File: config.mk
export PLATFORM = asap7
export DESIGN_NAME = palin_gen
export DESIGN_NICKNAME = d
export VERILOG_FILES = /design/src/rtl/palin_pkg.sv /design/src/rtl/bit_mirror.sv /design/src/rtl/palin_gen.sv
export SDC_FILE = /design/constraint.sdc
export NUM_CORES = 1
export LEC_CHECK = 0
export ABC_AREA = 1
export CAP_MARGIN = 20
export CORE_ASPECT_RATIO = 0.75
export CORE_UTILIZATION = 40
export CORNER = BC
export CTS_BUF_LIST = BUFx8_ASAP7_75t_R
export CTS_CLUSTER_DIAMETER = 20
export CTS_CLUSTER_SIZE = 8
export DETAILED_ROUTE_END_ITERATION = 10
export DONT_BUFFER_PORTS = 1
export HOLD_SLACK_MARGIN = 5.0
export PLACE_DENSITY_LB_ADDON = 0.25
export SLEW_MARGIN = 30
export SYNTH_ARGS = -nofsm -noshare
export SYNTH_HDL_FRONTEND = slang
export SYNTH_SLANG_ARGS = --single-unit
File: constraint.sdc
# times in ps, capacitances in fF
create_clock -name clk -period 170 [get_ports clk]
set_input_delay 17 -clock clk [delete_from_list [all_inputs] [get_ports clk]]
set_output_delay 17 -clock clk [all_outputs]
set_load 2 [all_outputs]
File: src/rtl/palin_pkg.sv
// Shared definitions for the palindrome path: FSM states, default width,
// and the bit-reverse function also used by the downstream checker.
package palin_pkg;

    localparam int PALIN_N = 8;
    localparam int HALF    = PALIN_N / 2;
    localparam int MAXW    = 64;

    typedef enum logic [1:0] {
        IDLE,
        SHIFT,
        DONE
    } state_t;

    // Reverses the low w bits of v; bits at and above w come back as zero.
    function automatic logic [MAXW-1:0] bit_rev(input logic [MAXW-1:0] v, input int w);
        logic [MAXW-1:0] r;
        r = '0;
        for (int i = 0; i < MAXW; i++) begin
            if (i < w) r[i] = v[w-1-i];
        end
        return r;
    endfunction

endpackage

File: src/rtl/bit_mirror.sv
// Combinational mirror: an N/2-bit seed becomes the N-bit palindrome
// {reverse(seed), seed}.
module bit_mirror #(
    parameter int N = 8
) (
    input  logic [N/2-1:0] seed,
    output logic [N-1:0]   word
);

    for (genvar i = 0; i < N/2; i++) begin : g_bit
        assign word[i]       = seed[i];
        assign word[N-1-i]   = seed[i];
    end

endmodule

File: src/rtl/palin_gen.sv
// Serial palindrome word generator: seed in, mirrored word out LSB first.
// Optional self-checker enabled by PALIN_GEN_SELFCHK_EN (adds chk_err).
module palin_gen
    import palin_pkg::*;
#(
    parameter int N = PALIN_N
) (
    input  logic           clk,
    input  logic           rst_n,
    input  logic           seed_valid,
    output logic           seed_ready,
    input  logic [N/2-1:0] seed,
    output logic           ser_valid,
    input  logic           ser_ready,
    output logic           ser_out,
    output logic           ser_last,
    output logic [N-1:0]   word_out,
    output logic           done
`ifdef PALIN_GEN_SELFCHK_EN
    ,
    output logic           chk_err
`endif
);

    localparam int CW = $clog2(N);

    state_t          state, state_nxt;
    logic [N-1:0]    shreg;
    logic [N-1:0]    mirror_word;
    logic [CW-1:0]   cnt;
    logic            load;
    logic            beat;

    bit_mirror #(.N(N)) u_mirror (
        .seed (seed),
        .word (mirror_word)
    );

    always_comb begin
        state_nxt  = state;
        seed_ready = 1'b0;
        ser_valid  = 1'b0;
        ser_out    = 1'b0;
        ser_last   = 1'b0;
        done       = 1'b0;
        load       = 1'b0;
        beat       = 1'b0;
        case (state)
            IDLE: begin
                seed_ready = 1'b1;
                if (seed_valid) begin
                    load      = 1'b1;
                    state_nxt = SHIFT;
                end
            end
            SHIFT: begin
                ser_valid = 1'b1;
                ser_out   = shreg[0];
                ser_last  = (cnt == CW'(N-1));
                if (ser_ready) begin
                    beat = 1'b1;
                    if (ser_last) state_nxt = DONE;
                end
            end
            DONE: begin
                done      = 1'b1;
                state_nxt = IDLE;
            end
            default: state_nxt = IDLE;
        endcase
    end

    always_ff @(posedge clk) begin
        if (!rst_n) begin
            state    <= IDLE;
            shreg    <= '0;
            cnt      <= '0;
            word_out <= '0;
        end else begin
            state <= state_nxt;
            if (load) begin
                shreg    <= mirror_word;
                word_out <= mirror_word;
                cnt      <= '0;
            end else if (beat) begin
                shreg <= {1'b0, shreg[N-1:1]};
                // Hold on the last beat so the counter never wraps.
                if (!ser_last) cnt <= cnt + 1'b1;
            end
        end
    end

`ifdef PALIN_GEN_SELFCHK_EN
    logic [N-1:0] chk_word;
    logic [N-1:0] chk_ref;
    logic [N-1:0] rx;
    logic         chk_pend;

    bit_mirror #(.N(N)) u_chk_mirror (
        .seed (seed),
        .word (chk_word)
    );

    // The word is checked the cycle after load, once word_out holds it;
    // the reassembled stream is checked while in DONE.
    always_ff @(posedge clk) begin
        if (!rst_n) begin
            chk_err  <= 1'b0;
            chk_pend <= 1'b0;
            chk_ref  <= '0;
            rx       <= '0;
        end else begin
            chk_pend <= load;
            if (load) begin
                chk_ref <= chk_word;
                rx      <= '0;
            end
            if (beat) rx <= {ser_out, rx[N-1:1]};
            if (chk_pend && ((word_out != chk_ref) ||
                             (word_out != N'(bit_rev(MAXW'(word_out), N)))))
                chk_err <= 1'b1;
            if (done && (rx != word_out)) chk_err <= 1'b1;
        end
    end
`endif

endmodule

File: asap7_excerpts/config.mk
# Some lines of asap7/config.mk
# A value set with ?= is a default, which the design's own settings replace.
export DONT_USE_CELLS          = *x1p*_ASAP7* *xp*_ASAP7*
export DONT_USE_CELLS          += SDF* ICG*
export PLACE_DENSITY ?= 0.60
export MIN_ROUTING_LAYER       ?= M2
export MIN_CLK_ROUTING_LAYER   ?= M4
export MAX_ROUTING_LAYER       ?= M7
File: asap7_excerpts/tech.lef
# Some lines of asap7/lef/asap7_tech_1x_201209.lef
LAYER M2
  TYPE ROUTING ;
  DIRECTION HORIZONTAL ;
  WIDTH 0.018 ;
  PITCH 0.045 0.036 ;
END M2
LAYER M3
  TYPE ROUTING ;
  DIRECTION VERTICAL ;
  PITCH 0.036 ;
  WIDTH 0.018 ;
END M3
LAYER M4
  TYPE ROUTING ;
  DIRECTION HORIZONTAL ;
  PITCH 0.048 ;
  WIDTH 0.024 ;
END M4
LAYER M5
  TYPE ROUTING ;
  DIRECTION VERTICAL ;
  PITCH 0.048 ;
  WIDTH 0.024 ;
END M5
LAYER M6
  TYPE ROUTING ;
  DIRECTION HORIZONTAL ;
  PITCH 0.064 ;
  WIDTH 0.032 ;
END M6
LAYER M7
  TYPE ROUTING ;
  DIRECTION VERTICAL ;
  PITCH 0.064 ;
  WIDTH 0.032 ;
  TYPE ROUTING ;
  DIRECTION VERTICAL ;
END M7
# Some lines of asap7/lef/asap7sc7p5t_28_R_1x_220121a.lef
SITE asap7sc7p5t
  CLASS CORE ;
  SIZE 0.054 BY 0.270 ;
END asap7sc7p5t
File: asap7_excerpts/setRC.tcl
# Some lines of asap7/setRC.tcl
# kohm/um and fF/um, for estimates until the routed wires are extracted.
set_layer_rc -layer M2 -resistance 4.62311E-02 -capacitance 1.84542E-01
set_layer_rc -layer M3 -resistance 3.63251E-02 -capacitance 1.53955E-01
set_layer_rc -layer M4 -resistance 2.03083E-02 -capacitance 1.89434E-01
set_layer_rc -layer M5 -resistance 1.93005E-02 -capacitance 1.71593E-01
set_layer_rc -layer M6 -resistance 1.18619E-02 -capacitance 1.76146E-01
set_layer_rc -layer M7 -resistance 1.25311E-02 -capacitance 1.47030E-01
set_wire_rc -signal -resistance 3.23151E-02 -capacitance 1.73323E-01
set_wire_rc -clock -resistance 5.13971E-02 -capacitance 1.44549E-01
File: asap7_excerpts/cells.lib
/* An excerpt, not the whole library; the values are those that the flow read. It holds, for a
   selection of cell families, the type with the most instances after synthesis of the first run.
   Some cells of the worst setup path after layout of the first run are included. Delay tables are
   given for some arcs of that path. The other tables are samples, cut to their first index points.
   All files have the units and conditions of the first. Everything else is left out. */
/* asap7/lib/NLDM/asap7sc7p5t_INVBUF_RVT_FF_nldm_220122.lib.gz */
library (asap7sc7p5t_INVBUF_RVT_FF_nldm_211120) {
  delay_model : table_lookup;
  capacitive_load_unit (1,ff);
  leakage_power_unit : "1pW";
  time_unit : "1ps";
  voltage_unit : "1V";
  input_threshold_pct_fall : 50;
  input_threshold_pct_rise : 50;
  nom_temperature : 0;
  nom_voltage : 0.77;
  output_threshold_pct_fall : 50;
  output_threshold_pct_rise : 50;
  slew_lower_threshold_pct_fall : 10;
  slew_lower_threshold_pct_rise : 10;
  slew_upper_threshold_pct_fall : 90;
  slew_upper_threshold_pct_rise : 90;
  operating_conditions (PVT_0P77V_0C) {
    process : 1;
    temperature : 0;
    voltage : 0.77;
  }
  lu_table_template (delay_template_7x7_x1) {
    variable_1 : input_net_transition;
    variable_2 : total_output_net_capacitance;
  }
  cell (BUFx3_ASAP7_75t_R) {
    area : 0.08748;
    pin (Y) {
      direction : output;
      function : "A";
      max_capacitance : 92.16;
      timing () {
        related_pin : "A";
        timing_sense : positive_unate;
        timing_type : combinational;
        cell_rise (delay_template_7x7_x1) {
          index_1 ("5, 10, 20, 40, 80, 160, 320");
          index_2 ("1.44, 2.88, 5.76, 11.52, 23.04, 46.08, 92.16");
          values ( \
            "11.5991, 13.2707, 16.1685, 21.4832, 31.7658, 52.1587, 92.8633", \
            "13.1278, 14.7776, 17.6644, 22.9715, 33.2555, 53.6453, 94.3518", \
            "15.8255, 17.495, 20.3944, 25.6585, 35.9459, 56.3511, 97.0527", \
            "19.397, 21.1285, 24.0605, 29.4169, 39.6587, 60.0748, 100.767", \
            "24.01, 25.8579, 28.8689, 34.2457, 44.549, 64.9698, 105.804", \
            "29.7434, 31.8028, 35.0564, 40.4207, 50.6544, 71.1613, 111.883", \
            "36.184, 38.5544, 42.1955, 48.0169, 58.3653, 78.6883, 119.356" \
          );
        }
      }
    }
    pin (A) {
      direction : input;
      capacitance : 0.693513;
      rise_capacitance : 0.693366;
      fall_capacitance : 0.693513;
    }
  }
  cell (INVx1_ASAP7_75t_R) {
    area : 0.04374;
    leakage_power () {
      value : 32.6162;
    }
    pin (Y) {
      direction : output;
      function : "!A";
      max_capacitance : 46.08;
    }
    pin (A) {
      direction : input;
      capacitance : 0.683716;
      rise_capacitance : 0.683678;
      fall_capacitance : 0.683716;
    }
  }
}
/* asap7/lib/NLDM/asap7sc7p5t_OA_RVT_FF_nldm_211120.lib.gz */
library (asap7sc7p5t_OA_RVT_FF_nldm_211120) {
  cell (OAI21x1_ASAP7_75t_R) {
    area : 0.11664;
    leakage_power () {
      value : 91.5746;
    }
    pin (Y) {
      direction : output;
      function : "(!A1 * !A2) + (!B)";
      max_capacitance : 46.08;
    }
    pin (A1) {
      direction : input;
      capacitance : 1.23921;
      rise_capacitance : 1.23921;
      fall_capacitance : 1.22492;
    }
    pin (A2) {
      direction : input;
      capacitance : 1.07892;
      rise_capacitance : 1.07761;
      fall_capacitance : 1.07892;
    }
    pin (B) {
      direction : input;
      capacitance : 1.37889;
      rise_capacitance : 1.37827;
      fall_capacitance : 1.37889;
    }
  }
}
/* asap7/lib/NLDM/asap7sc7p5t_SIMPLE_RVT_FF_nldm_211120.lib.gz */
library (asap7sc7p5t_SIMPLE_RVT_FF_nldm_250407) {
  lu_table_template (delay_template_7x7) {
    variable_1 : input_net_transition;
    variable_2 : total_output_net_capacitance;
  }
  cell (AND2x2_ASAP7_75t_R) {
    area : 0.08748;
    pin (Y) {
      direction : output;
      function : "(A * B)";
      max_capacitance : 92.16;
      timing () {
        related_pin : "B";
        timing_sense : positive_unate;
        timing_type : combinational;
        cell_rise (delay_template_7x7) {
          index_1 ("5, 10, 20, 40, 80, 160, 320");
          index_2 ("1.44, 2.88, 5.76, 11.52, 23.04, 46.08, 92.16");
          values ( \
            "14.5526, 17.064, 21.3821, 29.3052, 44.6323, 75.0805, 135.871", \
            "16.0074, 18.5079, 22.8394, 30.7643, 46.0984, 76.553, 137.348", \
            "18.674, 21.1732, 25.5252, 33.439, 48.7714, 79.2408, 140.036", \
            "22.2, 24.7497, 29.1523, 37.1895, 52.5519, 83.0027, 143.811", \
            "26.787, 29.3834, 33.8191, 41.8233, 57.2419, 87.7866, 148.593", \
            "32.2677, 35.0826, 39.6322, 47.6557, 62.9111, 93.4601, 154.605", \
            "38.3376, 41.5458, 46.4652, 54.6509, 69.957, 100.328, 161.188" \
          );
        }
      }
    }
    pin (A) {
      direction : input;
      capacitance : 0.565527;
      rise_capacitance : 0.565527;
      fall_capacitance : 0.554236;
    }
    pin (B) {
      direction : input;
      capacitance : 0.577011;
      rise_capacitance : 0.576139;
      fall_capacitance : 0.577011;
    }
  }
  cell (NAND2x1_ASAP7_75t_R) {
    area : 0.08748;
    cell_leakage_power : 73.0228;
    leakage_power () {
      value : 73.0228;
    }
    pin (Y) {
      direction : output;
      function : "(!A) + (!B)";
      max_capacitance : 46.08;
    }
    pin (A) {
      direction : input;
      capacitance : 1.07898;
      rise_capacitance : 1.07898;
      fall_capacitance : 1.04531;
    }
    pin (B) {
      direction : input;
      capacitance : 1.08055;
      rise_capacitance : 1.07894;
      fall_capacitance : 1.08055;
    }
  }
  cell (NOR2x1_ASAP7_75t_R) {
    area : 0.08748;
    cell_leakage_power : 45.8729;
    leakage_power () {
      value : 45.8729;
    }
    pin (Y) {
      direction : output;
      function : "(!A * !B)";
      max_capacitance : 46.08;
    }
    pin (A) {
      direction : input;
      capacitance : 1.08944;
      rise_capacitance : 1.05275;
      fall_capacitance : 1.08944;
    }
    pin (B) {
      direction : input;
      capacitance : 1.10419;
      rise_capacitance : 1.10419;
      fall_capacitance : 1.10223;
    }
  }
}
/* asap7/lib/NLDM/asap7sc7p5t_SEQ_RVT_FF_nldm_220123.lib */
library (asap7sc7p5t_SEQ_RVT_FF_nldm_220123) {
  lu_table_template (delay_template_7x7) {
    variable_1 : input_net_transition;
    variable_2 : total_output_net_capacitance;
  }
  power_lut_template (passive_power_template_7x1) {
    variable_1 : input_transition_time;
  }
  cell (DFFHQNx1_ASAP7_75t_R) {
    area : 0.2916;
    leakage_power () {
      value : 150.698;
    }
    pin (QN) {
      direction : output;
      function : "IQN";
      max_capacitance : 46.08;
      timing () {
        related_pin : "CLK";
        timing_sense : non_unate;
        timing_type : rising_edge;
        cell_rise (delay_template_7x7) {
          index_1 ("5, 10, 20, 40, 80, 160, 320");
          index_2 ("0.72, 1.44, 2.88, 5.76, 11.52, 23.04, 46.08");
          values ( \
            "33.7549, 37.0862, 42.5329, 51.6495, 67.6078, 98.0141, 158.312", \
            "35.3278, 38.6193, 44.0722, 53.2093, 69.1807, 99.5755, 159.863", \
            "37.8917, 41.225, 46.6707, 55.7888, 71.7458, 102.15, 162.447", \
            "41.5975, 44.9369, 50.3807, 59.4977, 75.4545, 105.863, 166.15", \
            "46.4214, 49.7606, 55.2055, 64.3239, 80.2705, 110.691, 170.977", \
            "52.6827, 56.0193, 61.4665, 70.5944, 86.5556, 116.977, 177.287", \
            "60.1412, 63.481, 68.9239, 78.0464, 94.0076, 124.42, 184.711" \
          );
        }
      }
    }
    pin (CLK) {
      direction : input;
      capacitance : 0.52201;
      rise_capacitance : 0.517449;
      fall_capacitance : 0.52201;
      internal_power () {
        when : "(!D * !QN)";
        fall_power (passive_power_template_7x1) {
          index_1 ("5, 10");
          values ( \
            "0.729938, 0.724046" \
          );
        }
      }
    }
    pin (D) {
      direction : input;
      capacitance : 0.62135;
      rise_capacitance : 0.62135;
      fall_capacitance : 0.619256;
    }
    ff (IQN,IQNN) {
      clocked_on : "CLK";
      next_state : "!D";
    }
  }
}
Cells and area after synthesis of the first run, for the excerpt's cell types
- cells by type (cell type ; count ; total area (um^2)):
    OAI21x1 ; 20 ; 2.333
    NOR2x1 ; 19 ; 1.662
    INVx1 ; 19 ; 0.831
    DFFHQNx1 ; 17 ; 4.957
    NAND2x1 ; 7 ; 0.612
    AND2x2 ; 2 ; 0.175
    types not in the excerpt (12) ; 29 ; 3.514
    total ; 113 ; 14.084

Slew, load and delay along the final worst setup path of the first run
Extracted parasitics: loads include the wires, and delays are computed at the effective capacitance, not at the whole load.
- kind: register -> output
- clock arrival at the launching flip-flop: 33.1 ps
- arc by arc (cell type ; pins ; transitions ; wire delay to the input (ps) ; slew at the input (ps) ; load capacitance (fF) ; arc delay (ps)):
    DFFHQNx1 ; CLK to QN ; rise to rise ; 0.0 ; 10.4 ; 0.71 ; 35.4
    BUFx3 ; A to Y ; rise to rise ; 0.0 ; 12.2 ; 10.42 ; 22.3
    AND2x2 ; B to Y ; rise to rise ; 0.2 ; 24.7 ; 5.08 ; 24.9
    AND3x1 ; A to Y ; rise to rise ; 0.8 ; 20.4 ; 2.13 ; 24.6
- data arrival time: 141.5 ps
- data required time: 153.0 ps
- setup slack: 11.5 ps

==> results.yml, run 1 <==
outcome:
  status: "finished, final reports clean"
yosys:
  synth.net_count: 121
  syn_area_per_cell_um2: 0.1246
  synth_comb_area_leader: "simple AND/OR/NAND/NOR gates"
  synth-compound-area-share_pct: 26.50
  synth_area_um2: 14.08
  synth_xor_area_share_pct: 0
  synthSimpleGateAreaFrac_pct: 27.12
  syn_inst: 113
  yosysUniqueCellTypes: 18
  ys_warn_count: 1
  synth-seq-cells: 17
  seq_area_frac_synth_pct: 35.20
  synthAdderAreaFrac_pct: 0
clocking:
  cts_buffers: 3
  cts_max_level: 1
  cts_buffer_depth: 2
  root_buffer: "BUFx8"
  clock-sinks: 17
  cts_tree: "done"
  insertion_delay_ps: 34
  cts.repair.resized: 0
  path_clk_slew_ps: 10
min_path:
  min_path_type: "in -> reg"
  hold_end: "state[0]$_SDFFE_PN0P_"
  whs_path_depth: 3
  min_from: "seed_valid"
setup_path:
  crit_fanout: 6
  reg2reg_depth: 6
  criticalPathCategory: "reg -> out"
  r2r_setup_slack_ps: 22
  crit_path_start_kind: "flip-flop"
  setup.worst_path.start: "state[1]$_SDFFE_PN0P_"
  r2r-start: "state[0]$_SDFFE_PN0P_"
  crit_path_end_kind: "output port"
  required_ps: 153
  cp.arrival_ps: 141
  timing.rr.end: "shreg[5]$_SDFFE_PN0P_"
final_layout:
  seqCellArea_um2: 4.957
  num-fill-cells: 187
  layout_common_cells: "20 x INVx1, 20 x OAI21x1, 19 x NOR2x1"
  diodes: 0
  multi_input_area_um2: 7.552
  area_growth_pct: 16.57
  layout-drive-gt1-share_pct: 24.41
  fin_nets: 136
timing:
  rsz0062_at_grt: "false"
  timing.hold.ws_ps: 11.45
  min_period_ps: 158.5
  period_share_pct: 93.23
  finalSetupViolCount: 0
  slew_violations: 0
  worst_pin_slew_ps: 56.14
  slew_headroom_pct: 82.46
  setup_tns_ps: 0
  skew_ps: 1.428
  hold_violations: 0
  clock.fmax_mhz: 6310
floorplan:
  die_x_um: 8.851
  die_y_um: 7.138
  core_area_um2: 33.07
  dieArea_um2: 63.18
  io_pins: 21
  rows: 18
  start_util_pct: 42.59
run:
  maxCapViolations: 0
power_and_ir_drop:
  vdd_drop_max_uv: 5345
  pwr_density_cell_nw_per_um2: 25410
  p_leak_nw: 9.011
drt:
  drt-total-wl_um: 218
  routed_via_density: 5.534
  wl_per_cell_um: 1.337
  drtIter0Drc: 2
  first_pass_iters: 2
  wl_m2_um: 95
  via_count: 902
  wl_m4_um: 23
  ant_nets: 0
  wl_m3_um: 92
  drc: 0
place:
  hpwlAfterDp_um: 172.8
  gp_congestion: 0.4738
  numPortBuffers: 0
global_routing:
  grt_max_degree: 13
  grt_pass1_vias: 880
  track_usage_pct: 4.741
  grt_pass1_wl_um: 372
  overflow: 0
-- synthesized netlist by cell type (all sizes together) --
| cell | count | share of area (%) |
|---|---|---|
| AND2 | 2 | 1.2 |
| AND3 | 4 | 2.5 |
| AO21 | 2 | 1.2 |
| AOI21 | 1 | 0.83 |
| AOI211 | 1 | 1.2 |
| BUF | 6 | 3.6 |
| DFFHQN | 17 | 35 |
| INV | 22 | 7.6 |
| NAND2 | 10 | 7.5 |
| NAND3 | 2 | 4.1 |
| NOR2 | 19 | 12 |
| OA21 | 2 | 1.4 |
| OAI21 | 20 | 17 |
| OAI22 | 5 | 5.2 |
-- per-stage QoR --
step	utilization (%)	total power [mW]	cell area, um2	cells	setup WS [ps]
floorplan	-	0.2742	14.08	113	10.89
global placement	45.28	0.2803	14.97	147	19.47
detailed placement	45.28	0.2805	14.97	147	18.07
CTS	49.65	0.4207	16.42	163	10.40
global route	49.65	0.4296	16.42	163	7.080
finish	49.65	0.4172	16.42	163	11.52
-- area by class of cell --
class                      count  share of cell area [%]
timing repair buffer          16                   7.460
multi-input combinational     68                   46.00
clock buffer                   3                   3.197
sequential                    17                   30.20
inverter                      22                   6.483
clock inverter                 1                  0.2664
tap                           36                   6.394
-- timing repair --
action                    in CTS  in global routing
hold endpoints to repair      16                  0
hold buffers                  12                  0
setup buffers                  0                  0
-- worst max-delay path by stage --
stage / end / cells after the start / slack, ps
floorplan: shreg[1]$_SDFFE_PN0P_ / 6 / 11
finish: ser_last / 3 / 12
global placement: shreg[3]$_SDFFE_PN0P_ / 6 / 19
CTS: ser_last / 3 / 10
global route: ser_last / 3 / 7
detailed placement: shreg[3]$_SDFFE_PN0P_ / 6 / 18
-- registers in the layout (all words and copies together) (netlist names) --
register / cells
cnt: 3
shreg: 8
state: 2
word_out: 4
-- cell families after synthesis --
group                  Yosys count
AND/OR/NAND/NOR                 37
AO/OA/AOI/OAI                   31
buffers and inverters           28
flip-flops                      17
-- metal layers --
layer	vias to the layer above	share of wire [%]	track usage, %
M7	-	0	0
M6	0	0	0
M5	0	3.2	1.272
M4	15	11	3.281
M3	42	42	8.023
M2	466	44	10.83
M1	379	-	-
-- worst max-delay path, stage by stage, from the launching register on --
cell and delay, ps:
DFFHQNx1 35, BUFx3 22, AND2x2 25, AND3x1 25
-- power breakdown --
group          total, mW  internal (mW)  switching [mW]
Combinational      0.109         0.0360          0.0733
Sequential         0.176          0.170         0.00561
Clock              0.132         0.0813          0.0507
Total              0.417          0.288           0.130
Power figures use the tool's default switching activity.
==> run 2, diff against run 1 <==
Settings changed: ABC_AREA 1 to 0, REMOVE_ABC_BUFFERS set to 1.
==> run 2 against run 1 <==
Compared with the run above: utilization is 2.9 points lower; sequential power hardly changed; hold slack worse by 5.0 ps; final area is 17% lower; via count is 12% lower; global-route usage is 0.17 points higher; combinational power is 42% lower; clock power hardly changed; sequential share of layout area is 6.5 points higher; die area is 11% lower; worst setup slack worse by 4.5 ps; critical path type unchanged.
==> results.yml, run 2 <==
drt:
  drtIter0Drc: 16
  wl_m3_um: 80
  first_pass_iters: 2
  routed_via_density: 5.948
  drt-total-wl_um: 207
  via_count: 797
  drc: 0
  wl_per_cell_um: 1.545
  wl_m4_um: 19
  wl_m2_um: 91
  ant_nets: 0
yosys:
  syn_inst: 96
  synth_flop_cell: "DFFHQNx1"
  synthTopCellsByCount: "17 x DFFHQNx1, 14 x INVx1, 10 x AND2x2"
  yosysTopAreaCell: "DFFHQNx1"
  syn_area_per_cell_um2: 0.1262
  synthTopCellsByArea: "DFFHQNx1 41%, AND2x2 7.2%, OA211x2 6.7%, NAND2x1 6.5%, AO21x1 5.8%"
  async_reset_ff_share_pct: 0
  synth_area_um2: 12.12
  synth-seq-cells: 17
  synth.most_common_cell: "DFFHQNx1"
  seq_area_frac_synth_pct: 40.91
  yosysTopAreaCellShare_pct: 40.91
  yosysUniqueCellTypes: 19
  ys_warn_count: 1
setup_path:
  crit_path_start_kind: "flip-flop"
  cp.arrival_ps: 146
  criticalPathCategory: "reg -> out"
  r2r_setup_slack_ps: 9
  required_ps: 153
  crit_path_end_kind: "output port"
  crit_fanout: 4
clocking:
  cts_buffers: 3
  insertion_delay_ps: 34
  cts_buffer_depth: 2
  cts_max_level: 1
  root_buffer: "BUFx8"
  clock-sinks: 17
  cts_tree: "done"
  path_clk_slew_ps: 11
timing:
  min_period_ps: 162.9
  setup_tns_ps: 0
  hold_violations: 0
  timing.hold.ws_ps: 6.460
  period_share_pct: 95.84
  slew_headroom_pct: 86.60
  clock.fmax_mhz: 6137
  skew_ps: 1.473
  rsz0062_at_grt: "false"
  slew_violations: 0
  worst_pin_slew_ps: 42.88
  finalSetupViolCount: 0
final_layout:
  area_growth_pct: 11.91
  fin_util_pct: 46.76
  reg_top3: "shreg x8, word_out x4, cnt x3"
  layout_common_cells: "16 x DFFHQNx1, 14 x INVx1, 10 x AND2x2"
  largest_register_ffs: 8
  num-fill-cells: 144
  diodes: 0
  layout-drive-gt1-share_pct: 36.00
  top_register: "shreg"
  final_common_cell: "DFFHQNx1"
  fin_nets: 109
floorplan:
  io_pins: 21
  rows: 17
  die_y_um: 6.766
  core_area_um2: 29.00
  start_util_pct: 41.78
  dieArea_um2: 56.53
  die_x_um: 8.355
power_and_ir_drop:
  vdd_drop_max_uv: 6869
  pwr_density_cell_nw_per_um2: 27350
  power.total_uw: 370.8
  p_leak_nw: 8.119
global_routing:
  grt_pass1_vias: 770
  overflow: 0
  grt_pass1_wl_um: 334
  track_usage_pct: 4.912
  grt_max_degree: 17
run:
  maxCapViolations: 0
place:
  hpwlAfterDp_um: 151.6
  numPortBuffers: 0
  gp_congestion: 0.4645
outcome:
  status: "finished, final reports clean"
min_path:
  min_path_type: "in -> reg"
[run 2: cell type report]
type / instances / area, um2 / area share (%)
well taps: 34 / 0.9914 / 7.312
clock inverters: 1 / 0.05832 / 0.4301
flip-flops and latches: 17 / 4.972 / 36.67
inverters: 14 / 0.6124 / 4.516
clock buffers: 3 / 0.5249 / 3.871
repair buffers: 9 / 0.7290 / 5.376
multi-input cells: 56 / 5.672 / 41.83
[run 2: path summary, 6_finish.rpt]
path,endpoint,startpoint,cells past startpoint
max,ser_out,state[0]$_SDFFE_PN0P_,4
min reg2reg,cnt[1]$_SDFFE_PP0P_,cnt[1]$_SDFFE_PP0P_,2
max reg2reg,shreg[7]$_SDFFE_PN0P_,state[1]$_SDFFE_PN0P_,4
min,state[0]$_SDFFE_PN0P_,ser_ready,3
[run 2: kinds of logic after synthesis]
| group | after synthesis | share of synthesized area (%) |
|---|---|---|
| AOI/OAI and AO/OA | 24 | 21.66 |
| buffers and inverters | 23 | 12.27 |
| DFF | 17 | 40.91 |
| and+or+nand+nor | 32 | 25.15 |
[run 2: worst max-delay path: stages, from the launching register on]
cell      delay (ps)
DFFHQNx2          49
BUFx3             19
INVx1             10
NAND2x1           18
NOR2x1            15
[run 2: timing repair]
action / 4_1_cts / 5_1_grt
hold buffers: 4 / 0
setup endpoints to repair: 0 / 2
hold endpoints to repair: 16 / 0
setup buffers: 0 / 1
resized for setup: 0 / 1
[run 2: layer usage]
layer / share of wire, % / global-route usage (%)
M5: 6.8 / 2.389
M7: 0 / 0
M4: 9.2 / 2.693
M2: 44 / 11.01
M3: 39 / 8.273
M6: 0 / 0
[run 2: stage by stage]
step                cells  cell area, um2  worst slack [ps]
floorplan              87           11.24            -5.335
global placement      125           12.58             7.892
detailed placement    125           12.58             5.105
CTS                   133           13.46             1.979
global route          134           13.56            0.3784
finish                134           13.56             7.065
[run 2: power by group]
group,total (mW),switching (mW),internal (mW)
sequential,0.174,0.00800,0.166
clock,0.134,0.0521,0.0818
combinational,0.0634,0.0325,0.0309
==> run 3, diff against run 2 <==
Settings changed: RECOVER_POWER set to 50.
==> run 3 against run 2 <==
Compared with the run above: critical path depth unchanged; count of clock-buffer cells in the layout is the same; die area did not move; sequential power barely moved; critical path type unchanged; critical endpoint unchanged; largest power group unchanged; worst setup slack did not move.
==> results.yml, run 3 (synthesis results as in run 2) <==
final_layout:
  reg_top3: "shreg x8, word_out x4, cnt x3"
  diodes: 0
  layout_common_cells: "16 x DFFHQNx1, 14 x INVx1, 10 x AND2x2"
  top_register: "shreg"
  final_common_cell: "DFFHQNx1"
  fin_nets: 109
  layout-drive-gt1-share_pct: 36.00
  area_growth_pct: 11.79
  final_cells: 134
  finalInstanceArea_um2: 13.54
  largest_register_ffs: 8
timing:
  setup_tns_ps: 0
  rsz0062_at_grt: "false"
  slew_headroom_pct: 86.60
  hold_violations: 0
  skew_ps: 1.473
  slew_violations: 0
  clock.fmax_mhz: 6137
  finalSetupViolCount: 0
  worst_pin_slew_ps: 42.88
  min_period_ps: 162.9
  timing.hold.ws_ps: 6.460
  period_share_pct: 95.84
power_and_ir_drop:
  pwr_density_cell_nw_per_um2: 27360
  p_leak_nw: 8.094
  vdd_drop_max_uv: 6868
  power.total_uw: 370.5
floorplan:
  io_pins: 21
  core_area_um2: 29.00
  dieArea_um2: 56.53
  die_y_um: 6.766
  rows: 17
  start_util_pct: 41.78
  die_x_um: 8.355
run:
  maxCapViolations: 0
setup_path:
  r2r-start: "state[1]$_SDFFE_PN0P_"
  criticalPathCategory: "reg -> out"
  cp.arrival_ps: 146
  slowest_delay_ps: 49
  crit_family: "flip-flops"
  r2r_setup_slack_ps: 9
  crit_fanout: 4
  cp_cell_sequence: "BUFx3 > INVx1 > NAND2x1 > NOR2x1"
  timing.rr.end: "shreg[7]$_SDFFE_PN0P_"
  cp_slowest_cell: "DFFHQNx2"
  setup.worst_path.start: "state[0]$_SDFFE_PN0P_"
  crit_path_end_kind: "output port"
  reg2reg_depth: 4
  required_ps: 153
  path_buf_inv: 2
  crit_path_start_kind: "flip-flop"
clocking:
  cts_max_level: 1
  cts_buffer_depth: 2
  clock-sinks: 17
  insertion_delay_ps: 34
  root_buffer: "BUFx8"
  path_clk_slew_ps: 11
  cts_buffers: 3
  cts_tree: "done"
min_path:
  min_from: "ser_ready"
  min_path_type: "in -> reg"
  whs_path_depth: 3
  hold_end: "state[0]$_SDFFE_PN0P_"
drt:
  drtIter0Drc: 16
  drt-total-wl_um: 207
  routed_via_density: 5.948
  via_count: 797
  drc: 0
  ant_nets: 0
  first_pass_iters: 2
  wl_per_cell_um: 1.545
global_routing:
  track_usage_pct: 4.912
  grt_max_degree: 17
  grt_pass1_vias: 770
  overflow: 0
  grt_pass1_wl_um: 334
place:
  place_inst: 125
  numPortBuffers: 0
  gp_congestion: 0.4645
  hpwlAfterDp_um: 151.6
  place_area_um2: 12.58
outcome:
  status: "finished, final reports clean"
-- run 3: layout make-up --
| type | instances | area (um2) |
|---|---|---|
| fillers | 143 | 15.45 |
| multi-input cells | 56 | 5.672 |
| flip-flops and latches | 17 | 4.972 |
| well taps | 34 | 0.9914 |
| repair buffers | 9 | 0.7144 |
| inverters | 14 | 0.6124 |
| clock buffers | 3 | 0.5249 |
| clock inverters | 1 | 0.05832 |
-- run 3: through the flow --
stage / util (%) / worst slack (ps)
after floorplan: - / -5.335
after global placement: 43.39 / 7.892
after detailed placement: 43.39 / 5.105
after CTS: 46.41 / 1.979
after global routing: 46.71 / 0.3784
final: 46.71 / 7.065
-- run 3: where the power goes --
part / switching (mW) / internal [mW]
combinational: 0.0325 / 0.0306
sequential: 0.00800 / 0.166
clock: 0.0521 / 0.0818
total: 0.0926 / 0.278
-- run 3: per-layer routing --
layer	share of wire (%)	vias up	track usage [%]	wire length, um
M1	-	319	-	-
M2	44	417	11.01	91
M3	39	43	8.273	80
M4	9.2	18	2.693	19
M5	6.8	0	2.389	14
M6	0	0	0	0
M7	0	-	0	0
-- run 3: worst max path at each step --
stage                            endpoint  slack [ps]  depth (start not counted)
detailed placement  shreg[7]$_SDFFE_PN0P_           5                          4
global route                      ser_out         0.4                          4
global placement    shreg[7]$_SDFFE_PN0P_           8                          4
floorplan           shreg[7]$_SDFFE_PN0P_          -5                          4
CTS                               ser_out           2                          4
finish                            ser_out           7                          4
-- run 3: timing repair --
item                                   CTS  global route
resized for setup                        0             1
setup endpoints to repair                0             2
hold buffers                             4             0
endpoints found under the hold margin   16             0
setup buffers                            0             1
-- run 3: worst min-delay path, cell delays in order --
cell and delay [ps]:
BUFx2 11, AOI21x1 6, OA21x2 16
